`src/rtl/vec_accel_pkg.sv`:
```
// Shared opcodes, register index type and engine state encoding for the vector accelerator.
package vec_accel_pkg;
  localparam logic [3:0] CLS_LOAD = 4'h1;
  localparam logic [3:0] CLS_VOP  = 4'h8;
  localparam logic [3:0] CLS_RED  = 4'h9;

  localparam logic [3:0] F_RET  = 4'h1;
  localparam logic [3:0] F_ADDS = 4'hF;
  localparam logic [3:0] F_SUBS = 4'hE;
  localparam logic [3:0] F_MULS = 4'hD;
  localparam logic [3:0] F_ANDS = 4'hC;
  localparam logic [3:0] F_ORS  = 4'hB;
  localparam logic [3:0] F_XORS = 4'hA;

  localparam logic [3:0] F_SUM = 4'h8;
  localparam logic [3:0] F_OR  = 4'h9;
  localparam logic [3:0] F_AND = 4'hA;
  localparam logic [3:0] F_MAX = 4'hB;

  typedef logic [1:0] reg_idx_t;

  typedef enum logic [2:0] {
    ST_IDLE, ST_ARG1, ST_ARG2, ST_LOAD_DATA, ST_EXEC, ST_EMIT
  } engine_state_t;

  // Scalar ops occupy the contiguous code range 0xA..0xF.
  function automatic logic is_scalar_func(input logic [3:0] f);
    return f >= F_XORS;
  endfunction

  function automatic logic [7:0] red_identity(input logic [3:0] f);
    return (f == F_AND) ? 8'hFF : 8'h00;
  endfunction
endpackage

```
`src/rtl/sync_fifo.sv`:
```
// Show-ahead synchronous FIFO; a push while full is accepted when a pop happens in the same cycle.
module sync_fifo #(
  parameter int W     = 8,
  parameter int DEPTH = 4
) (
  input  logic         clk,
  input  logic         rst_l,
  input  logic         wr_en,
  input  logic [W-1:0] din,
  output logic         full,
  input  logic         rd_en,
  output logic [W-1:0] dout,
  output logic         empty
);
  localparam int AW = $clog2(DEPTH);

  logic [W-1:0] mem [DEPTH];
  logic [AW:0]  wptr_reg, rptr_reg;
  logic         do_wr, do_rd;

  assign empty = (wptr_reg == rptr_reg);
  assign full  = (wptr_reg[AW] != rptr_reg[AW]) && (wptr_reg[AW-1:0] == rptr_reg[AW-1:0]);
  assign do_rd = rd_en && !empty;
  assign do_wr = wr_en && (!full || do_rd);
  assign dout  = mem[rptr_reg[AW-1:0]];

  always_ff @(posedge clk) begin
    if (do_wr) mem[wptr_reg[AW-1:0]] <= din;
  end

  always_ff @(posedge clk) begin
    if (!rst_l) begin
      wptr_reg <= '0;
      rptr_reg <= '0;
    end else begin
      if (do_wr) wptr_reg <= wptr_reg + 1'b1;
      if (do_rd) rptr_reg <= rptr_reg + 1'b1;
    end
  end
endmodule

```
`src/rtl/vec_accel_top.sv`:
```
// UART-driven vector accelerator: rx -> input FIFO -> command engine over 4 vector
// registers -> output FIFO -> tx.
module vec_accel_top
  import vec_accel_pkg::*;
#(
  parameter int CLK_FREQ       = 100_000_000,
  parameter int BAUD           = 10_000_000,
  parameter int N              = 8,
  parameter int MULT_SHIFT     = 0,
  parameter int IN_FIFO_DEPTH  = 4,
  parameter int OUT_FIFO_DEPTH = 4
) (
  input  logic clk,
  input  logic rst_l,
  input  logic rx,
  output logic tx
);
  localparam int CPB  = CLK_FREQ / BAUD;
  localparam int HALF = CPB / 2;
  localparam int CW   = $clog2(CPB) + 1;
  localparam int LW   = $clog2(N + 1);
  localparam int AW   = $clog2(4 * N);

  logic             rx_s1_reg, rx_s2_reg, rx_prev_reg, rx_busy_reg, rx_valid_reg;
  logic [CW-1:0]    rx_cnt_reg, tx_cnt_reg;
  logic [3:0]       rx_bit_reg, tx_bit_reg;
  logic [7:0]       rx_shift_reg;
  logic             tx_reg, tx_busy_reg;
  logic [8:0]       tx_shift_reg;
  logic             in_full, in_empty, in_pop, out_full, out_empty, out_pop, out_push;
  logic [7:0]       in_bus, out_dout, out_byte;
  wire  [7:0]       out_bus;

  engine_state_t    state_reg;
  logic [3:0]       cls_reg, func_reg;
  reg_idx_t         dst_reg, src_reg, rd_src;
  logic [7:0]       arg2_reg, acc_reg, rd_data_reg, vop_res, red_res, mem_wd;
  logic [LW-1:0]    idx_reg, rd_idx, src_len;
  logic [LW-1:0]    len_reg [4];
  logic             hdr_reg, mem_we;
  logic [AW-1:0]    mem_wa, rd_addr;
  logic [7:0]       vmem [4*N];

  // RX: start is re-checked half a bit after the falling edge, then one sample per bit.
  always_ff @(posedge clk) begin
    if (!rst_l) begin
      rx_s1_reg <= 1'b1; rx_s2_reg <= 1'b1; rx_prev_reg <= 1'b1;
      rx_busy_reg <= 1'b0; rx_valid_reg <= 1'b0;
      rx_cnt_reg <= '0; rx_bit_reg <= '0; rx_shift_reg <= '0;
    end else begin
      rx_s1_reg    <= rx;
      rx_s2_reg    <= rx_s1_reg;
      rx_prev_reg  <= rx_s2_reg;
      rx_valid_reg <= 1'b0;
      if (!rx_busy_reg) begin
        if (rx_prev_reg && !rx_s2_reg) begin
          rx_busy_reg <= 1'b1; rx_cnt_reg <= '0; rx_bit_reg <= '0;
        end
      end else if (rx_cnt_reg == ((rx_bit_reg == 4'd0) ? CW'(HALF - 1) : CW'(CPB - 1))) begin
        rx_cnt_reg <= '0;
        if (rx_bit_reg == 4'd0) begin
          if (rx_s2_reg) rx_busy_reg <= 1'b0;
          else           rx_bit_reg  <= 4'd1;
        end else if (rx_bit_reg == 4'd9) begin
          rx_busy_reg  <= 1'b0;
          rx_valid_reg <= rx_s2_reg;
        end else begin
          rx_shift_reg <= {rx_s2_reg, rx_shift_reg[7:1]};
          rx_bit_reg   <= rx_bit_reg + 4'd1;
        end
      end else begin
        rx_cnt_reg <= rx_cnt_reg + 1'b1;
      end
    end
  end

  sync_fifo #(.W(8), .DEPTH(IN_FIFO_DEPTH)) u_in_fifo (
    .clk(clk), .rst_l(rst_l), .wr_en(rx_valid_reg), .din(rx_shift_reg), .full(in_full),
    .rd_en(in_pop), .dout(in_bus), .empty(in_empty)
  );

  sync_fifo #(.W(8), .DEPTH(OUT_FIFO_DEPTH)) u_out_fifo (
    .clk(clk), .rst_l(rst_l), .wr_en(out_push), .din(out_byte), .full(out_full),
    .rd_en(out_pop), .dout(out_dout), .empty(out_empty)
  );

  assign out_pop = !tx_busy_reg && !out_empty;
  assign tx      = tx_reg;

  always_ff @(posedge clk) begin
    if (!rst_l) begin
      tx_reg <= 1'b1; tx_busy_reg <= 1'b0;
      tx_cnt_reg <= '0; tx_bit_reg <= '0; tx_shift_reg <= '0;
    end else if (!tx_busy_reg) begin
      if (!out_empty) begin
        tx_busy_reg <= 1'b1; tx_reg <= 1'b0;
        tx_shift_reg <= {1'b1, out_dout};
        tx_cnt_reg <= '0; tx_bit_reg <= '0;
      end
    end else if (tx_cnt_reg == CW'(CPB - 1)) begin
      tx_cnt_reg <= '0;
      if (tx_bit_reg == 4'd9) begin
        tx_busy_reg <= 1'b0;
      end else begin
        tx_reg       <= tx_shift_reg[0];
        tx_shift_reg <= {1'b0, tx_shift_reg[8:1]};
        tx_bit_reg   <= tx_bit_reg + 4'd1;
      end
    end else begin
      tx_cnt_reg <= tx_cnt_reg + 1'b1;
    end
  end

  assign src_len  = len_reg[src_reg];
  assign in_pop   = (state_reg != ST_EXEC) && (state_reg != ST_EMIT) && !in_empty;
  assign out_push = (state_reg == ST_EMIT) && (!out_full || out_pop);
  assign out_byte = (cls_reg == CLS_RED) ? acc_reg : (hdr_reg ? 8'(src_len) : rd_data_reg);
  assign out_bus  = out_push ? out_byte : 8'bz;
  assign rd_addr  = AW'(int'(rd_src) * N + int'(rd_idx));

  // The read address is steered one cycle ahead so rd_data_reg holds element idx_reg.
  always_comb begin
    rd_src = src_reg;
    rd_idx = '0;
    case (state_reg)
      ST_ARG1: rd_src = in_bus[1:0];
      ST_EXEC: rd_idx = idx_reg + 1'b1;
      ST_EMIT: rd_idx = (out_push && !hdr_reg) ? idx_reg + 1'b1 : idx_reg;
      default: ;
    endcase
  end

  always_comb begin
    case (func_reg)
      F_ADDS:  vop_res = rd_data_reg + arg2_reg;
      F_SUBS:  vop_res = rd_data_reg - arg2_reg;
      F_MULS:  vop_res = 8'((16'(rd_data_reg) * 16'(arg2_reg)) >> MULT_SHIFT);
      F_ANDS:  vop_res = rd_data_reg & arg2_reg;
      F_ORS:   vop_res = rd_data_reg | arg2_reg;
      default: vop_res = rd_data_reg ^ arg2_reg;
    endcase
    case (func_reg)
      F_SUM:   red_res = acc_reg + rd_data_reg;
      F_OR:    red_res = acc_reg | rd_data_reg;
      F_AND:   red_res = acc_reg & rd_data_reg;
      default: red_res = (rd_data_reg > acc_reg) ? rd_data_reg : acc_reg;
    endcase
  end

  always_comb begin
    mem_we = 1'b0;
    mem_wa = AW'(int'(dst_reg) * N + int'(idx_reg));
    mem_wd = in_bus;
    if (state_reg == ST_LOAD_DATA) begin
      mem_we = in_pop && (idx_reg < LW'(N));
    end else if (state_reg == ST_EXEC && cls_reg == CLS_VOP && idx_reg != src_len) begin
      mem_we = 1'b1;
      mem_wd = vop_res;
    end
  end

  always_ff @(posedge clk) begin
    if (mem_we) vmem[mem_wa] <= mem_wd;
    rd_data_reg <= vmem[rd_addr];
  end

  always_ff @(posedge clk) begin
    if (!rst_l) begin
      state_reg <= ST_IDLE;
      cls_reg <= '0; func_reg <= '0; dst_reg <= '0; src_reg <= '0;
      arg2_reg <= '0; acc_reg <= '0; idx_reg <= '0; hdr_reg <= 1'b0;
      for (int i = 0; i < 4; i++) len_reg[i] <= '0;
    end else begin
      case (state_reg)
        ST_IDLE: if (!in_empty) begin
          cls_reg <= in_bus[7:4];
          if (in_bus[7:4] == CLS_LOAD || in_bus[7:4] == CLS_VOP || in_bus[7:4] == CLS_RED)
            state_reg <= ST_ARG1;
        end
        ST_ARG1: if (!in_empty) begin
          func_reg <= in_bus[7:4];
          src_reg  <= in_bus[1:0];
          dst_reg  <= (cls_reg == CLS_LOAD) ? in_bus[1:0] : in_bus[3:2];
          idx_reg  <= '0;
          hdr_reg  <= 1'b1;
          acc_reg  <= red_identity(in_bus[7:4]);
          if (cls_reg == CLS_LOAD) state_reg <= ST_ARG2;
          else if (cls_reg == CLS_VOP && in_bus[7:4] == F_RET) state_reg <= ST_EMIT;
          else if (cls_reg == CLS_VOP && is_scalar_func(in_bus[7:4])) state_reg <= ST_ARG2;
          else if (cls_reg == CLS_RED && in_bus[7:4] >= F_SUM && in_bus[7:4] <= F_MAX)
            state_reg <= ST_EXEC;
          else state_reg <= ST_IDLE;
        end
        ST_ARG2: if (!in_empty) begin
          arg2_reg <= in_bus;
          if (cls_reg == CLS_LOAD) begin
            len_reg[dst_reg] <= (in_bus > 8'(N)) ? LW'(N) : LW'(in_bus);
            state_reg <= (in_bus == 8'd0) ? ST_IDLE : ST_LOAD_DATA;
          end else begin
            state_reg <= ST_EXEC;
          end
        end
        // arg2_reg counts the data bytes still owed; bytes past N are drained unused.
        ST_LOAD_DATA: if (!in_empty) begin
          if (idx_reg < LW'(N)) idx_reg <= idx_reg + 1'b1;
          arg2_reg <= arg2_reg - 8'd1;
          if (arg2_reg == 8'd1) state_reg <= ST_IDLE;
        end
        ST_EXEC: begin
          if (idx_reg == src_len) begin
            if (cls_reg == CLS_VOP) begin
              len_reg[dst_reg] <= src_len;
              state_reg <= ST_IDLE;
            end else begin
              state_reg <= ST_EMIT;
            end
          end else begin
            idx_reg <= idx_reg + 1'b1;
            acc_reg <= red_res;
          end
        end
        ST_EMIT: if (out_push) begin
          if (cls_reg == CLS_RED) begin
            state_reg <= ST_IDLE;
          end else if (hdr_reg) begin
            hdr_reg <= 1'b0;
            if (src_len == '0) state_reg <= ST_IDLE;
          end else begin
            idx_reg <= idx_reg + 1'b1;
            if (idx_reg + 1'b1 == src_len) state_reg <= ST_IDLE;
          end
        end
        default: state_reg <= ST_IDLE;
      endcase
    end
  end

  wire unused_sink = &{1'b0, in_full, out_bus};
endmodule

```
`config.mk`:
```
export PLATFORM = ihp-sg13g2
export DESIGN_NAME = vec_accel_top
export DESIGN_NICKNAME = d
export VERILOG_FILES = /design/src/rtl/vec_accel_pkg.sv /design/src/rtl/sync_fifo.sv /design/src/rtl/vec_accel_top.sv
export SDC_FILE = /design/constraint.sdc
export NUM_CORES = 1
export LEC_CHECK = 0
export ABC_CLOCK_PERIOD_IN_PS = 2500
export BUFFER_PORTS_ARGS = -buffer_cell sg13g2_buf_4
export CORE_MARGIN = 25
export CORE_UTILIZATION = 55
export CTS_BUF_LIST = sg13g2_buf_4 sg13g2_buf_8
export CTS_CLUSTER_DIAMETER = 150
export DETAILED_ROUTE_END_ITERATION = 12
export PLACE_DENSITY_LB_ADDON = 0.15
export SYNTH_ARGS = -nofsm -noshare
export SYNTH_HDL_FRONTEND = slang
export SYNTH_SLANG_ARGS = --single-unit
```
`constraint.sdc`:
```
create_clock -name clk -period 2.5 [get_ports clk]
set_input_delay 0.125 -clock clk [delete_from_list [all_inputs] [get_ports clk]]
set_output_delay 0.125 -clock clk [all_outputs]
set_load 0.005 [all_outputs]
```
==> impl_metrics.env <==
export IMPL_status="finished, final reports clean"
export IMPL_timing_clock_skew_ns=0.0194
export IMPL_holdCritPathClass="primary input to flop"
export IMPL_synth_cell_type_count=35
export IMPL_rrSetupSlack_ns=0.09
export IMPL_mostFrequentLayoutCell="sg13g2_tiehi"
export IMPL_largest_register_ff_count=256
export IMPL_setup_viol_count_final=0
export IMPL_syn_avg_cell_area_um2=19.1
export IMPL_clock_tree_from_tritoncts="done"
export IMPL_rsz0062_at_grt="true"
export IMPL_fp_dieH_um=335
export IMPL_synth_yosys_warnings=1
export IMPL_place_gp_congestion=0.477
export IMPL_detailed_place_hpwl_um=62100
export IMPL_fin_area_um2=49800
export IMPL_cts_buffers=64
export IMPL_slew_violations=0
export IMPL_drtPass1Iterations=5
export IMPL_crit_share_post_route_pct=96.3
export IMPL_mostFrequentLayoutCells="sg13g2_tiehi, sg13g2_dfrbpq_1, sg13g2_mux2_1"
export IMPL_placed_area_um2=47600
export IMPL_timing_critical_path_from="arg2_reg[3]$_SDFFE_PN0P_"
export IMPL_wirelength_metal2_um=41800
export IMPL_setup_crit_start_kind="flop"
export IMPL_synthToLayoutAreaGrowth_pct=11.7
export IMPL_netlist_instances=2333
export IMPL_worst_ep_required_time_ns=2.70
export IMPL_fanout_violations=0
export IMPL_die_w_um=335
export IMPL_synthDominantCellAreaShare_pct=48.4
export IMPL_p_leak_nw=2110
export IMPL_regToRegStartpoint="arg2_reg[3]$_SDFFE_PN0P_"
export IMPL_initial_antenna_violation_count=3
export IMPL_first_global_vias=18200
export IMPL_critical_path_slowest_cell="sg13g2_dfrbpq_2"
export IMPL_timing_setup_critical_path_class="flop to flop"
export IMPL_num_io_pins=4
export IMPL_rows=74
export IMPL_synth_top_cells_by_area="sg13g2_dfrbpq_1, sg13g2_mux2_1, sg13g2_mux4_1"
export IMPL_powerDensity_nw_per_um2=273
export IMPL_synth_area_leader_cell="sg13g2_dfrbpq_1"
export IMPL_route_vias_total=17800
export IMPL_reg2regPathDepth=15
export IMPL_floorplan_core_area_um2=79500
export IMPL_metal4_wire_length_um=2750
export IMPL_relSlewSlack_pct=58.6
export IMPL_initial_utilization_pct=56.1
export IMPL_critical_path_max_fanout=7
export IMPL_numPortBuffers=3
export IMPL_detailed_route_iter0_violations=1058
export IMPL_count_of_max_cap_constraint_violations=0
export IMPL_fin_nets=2862
export IMPL_drt_wl_total_um=82100
export IMPL_fin_crit_ns=2.41
export IMPL_cp_arrival_ns=2.60
export IMPL_final_layout_size_suffix_gt1_share_pct=7.03
export IMPL_number_of_buffers_on_the_longest_clock_path=3
export IMPL_ys_seq_elements=440
export IMPL_pin_count_of_the_biggest_net_entering_global_routing=9
export IMPL_cp_slowest_stage_delay_ns=0.23
export IMPL_timing_rr_end="vmem[30][7]$_DFFE_PP_"
export IMPL_post_route_non_filler_standard_cell_count=2859
export IMPL_final_hold_viol_count=0
export IMPL_clk_insertion_delay_late_ns=0.33
export IMPL_path_length_in_cells_of_the_critical_path=15
export IMPL_holdWs_ns=0.181
export IMPL_vdd_ir_drop_worst_mv=3.32
export IMPL_cts_root_buffer_cell="sg13g2_buf_8"
export IMPL_wl_per_cell_um=28.7
export IMPL_clkTransAtPathRegs_ns=0.04
export IMPL_area_of_the_die_um2=112000
export IMPL_max_clock_freq_ghz=0.416
export IMPL_synth_seq_area_share_pct=48.4
export IMPL_clock_tree_htree_level_count=3
export IMPL_crit_path_end="vmem[30][7]$_DFFE_PP_"
export IMPL_final_antenna_net_count=0
export IMPL_worst_path_buf_inv=3
export IMPL_utilization_pct=62.6
export IMPL_grt_pass1_wl_um=127000
export IMPL_drt_drc_violations_left=0
export IMPL_crit_family="compound AO/OA/AOI/OAI gates"
export IMPL_largest_register="vmem"
export IMPL_worstSetupEndpointType="flop"
export IMPL_synthesis_area_um2=44600
export IMPL_via_per_inst=6.21
export IMPL_track_usage_pct=9.44
export IMPL_worst_slew_pin_slew_ns=1.04
export IMPL_floorplan_tapcells=0
export IMPL_wl_metal3_um=37500
export IMPL_critical_path_cell_chain="buf_1 > nand2_1 > xnor2_1 > mux2_1 > a22oi_1 > a22oi_1 > nor3_2 > nand2b_1 > a21o_1 > xnor2_1 > a221oi_1 > buf_2 > a21oi_2 > buf_8 > mux2_1"
export IMPL_dp_cell_count=2762
export IMPL_cts_sinks=440
export IMPL_grt_overflow_total=0
-- synthesized netlist by cell type (all sizes together) --
| master | instances |
|---|---|
| nor4 | 17 |
| xor2 | 34 |
| and2 | 60 |
| or3 | 3 |
| buf | 301 |
| mux4 | 76 |
| nor2b | 35 |
| and4 | 4 |
| tiehi | 1 |
| nand2b | 32 |
| nor2 | 148 |
| nand3b | 12 |
| inv | 55 |
| nand3 | 61 |
| nor3 | 38 |
| and3 | 8 |
| or4 | 2 |
| dfrbpq | 440 |
| nand2 | 173 |
| nand4 | 12 |
| a21oi | 133 |
| o21ai | 155 |
| mux2 | 365 |
| a21o | 32 |
| a22oi | 24 |
| xnor2 | 60 |
| a221oi | 42 |
| or2 | 10 |
-- stage by stage --
| stage | setup slack [ns] | power [W] | setup TNS, ns |
|---|---|---|---|
| detailed placement | 0.000787 | 0.0101 | 0 |
| finish | 0.0937 | 0.0136 | 0 |
| CTS | 0.00455 | 0.0136 | 0 |
| global route | -0.0766 | 0.0139 | -3.17 |
| floorplan | 0.345 | 0.00999 | 0 |
| global placement | 0.0400 | 0.0101 | 0 |
-- worst reg2reg max path, stage delays in order, from the launching register on --
cell and delay (ns):
sg13g2_dfrbpq_2 0.23, sg13g2_buf_1 0.14, sg13g2_nand2_1 0.10, sg13g2_xnor2_1 0.16, sg13g2_mux2_1 0.20, sg13g2_a22oi_1 0.12, sg13g2_a22oi_1 0.13, sg13g2_nor3_2 0.17
sg13g2_nand2b_1 0.08, sg13g2_a21o_1 0.13, sg13g2_xnor2_1 0.14, sg13g2_a221oi_1 0.19, sg13g2_buf_2 0.13, sg13g2_a21oi_2 0.13, sg13g2_buf_8 0.13, sg13g2_mux2_1 0.11
-- worst min path at each step --
| stage | slack, ns | end | cells past startpoint | from |
|---|---|---|---|---|
| global route | 0.16 | state_reg[2]$_SDFFE_PN0P_ | 4 | rst_l |
| detailed placement | 0.27 | rx_s2_reg$_SDFF_PN1_ | 1 | rx_s1_reg$_SDFF_PN1_ |
| finish | 0.18 | state_reg[2]$_SDFFE_PN0P_ | 4 | rst_l |
| global placement | 0.27 | rx_s2_reg$_SDFF_PN1_ | 1 | rx_s1_reg$_SDFF_PN1_ |
| CTS | 0.15 | state_reg[2]$_SDFFE_PN0P_ | 4 | rst_l |
| floorplan | 0.22 | rx_s1_reg$_SDFF_PN1_ | 1 | rx |
-- cell type report --
type                            instances  area (um2)
Sequential cell                       440       21600
Fill cell                            3931       29700
Inverter                               55         303
Antenna cell                            1        5.44
Multi-Input combinational cell       1536       20000
Tie cell                              440        3190
Clock buffer                           65        1530
Timing Repair Buffer                  322        3120
-- per-layer routing --
metal / GRT usage (%) / part of all wire, % / vias up
Metal2: 22.3 / 51 / 8199
Metal4: 0.277 / 3.4 / 4
Metal1: - / - / 9136
Metal5: 0 / 0.088 / -
Metal3: 15.8 / 46 / 415
-- report_power, final --
group	switching [W]	internal, W
Clock	0.00171	0.00191
Sequential	0.0000299	0.00957
Combinational	0.000250	0.000120
-- what timing repair did --
action                     in CTS  in global routing
setup endpoints to repair      15                198
hold buffers                    1                  0
hold endpoints to repair        1                  0
resized for setup               1                 72
setup buffers                   0                 30
pin swaps                       0                 40
-- cells by family after synthesis --
group,synth area share (%)
XOR/XNOR,3.06
buffers and inverters,6.82
multiplexers,21.4
other,0.0163
AND/OR/NAND/NOR,11.6
AO/OA/AOI/OAI,8.73
flip-flops,48.4
(Power assumes the default switching activity.)
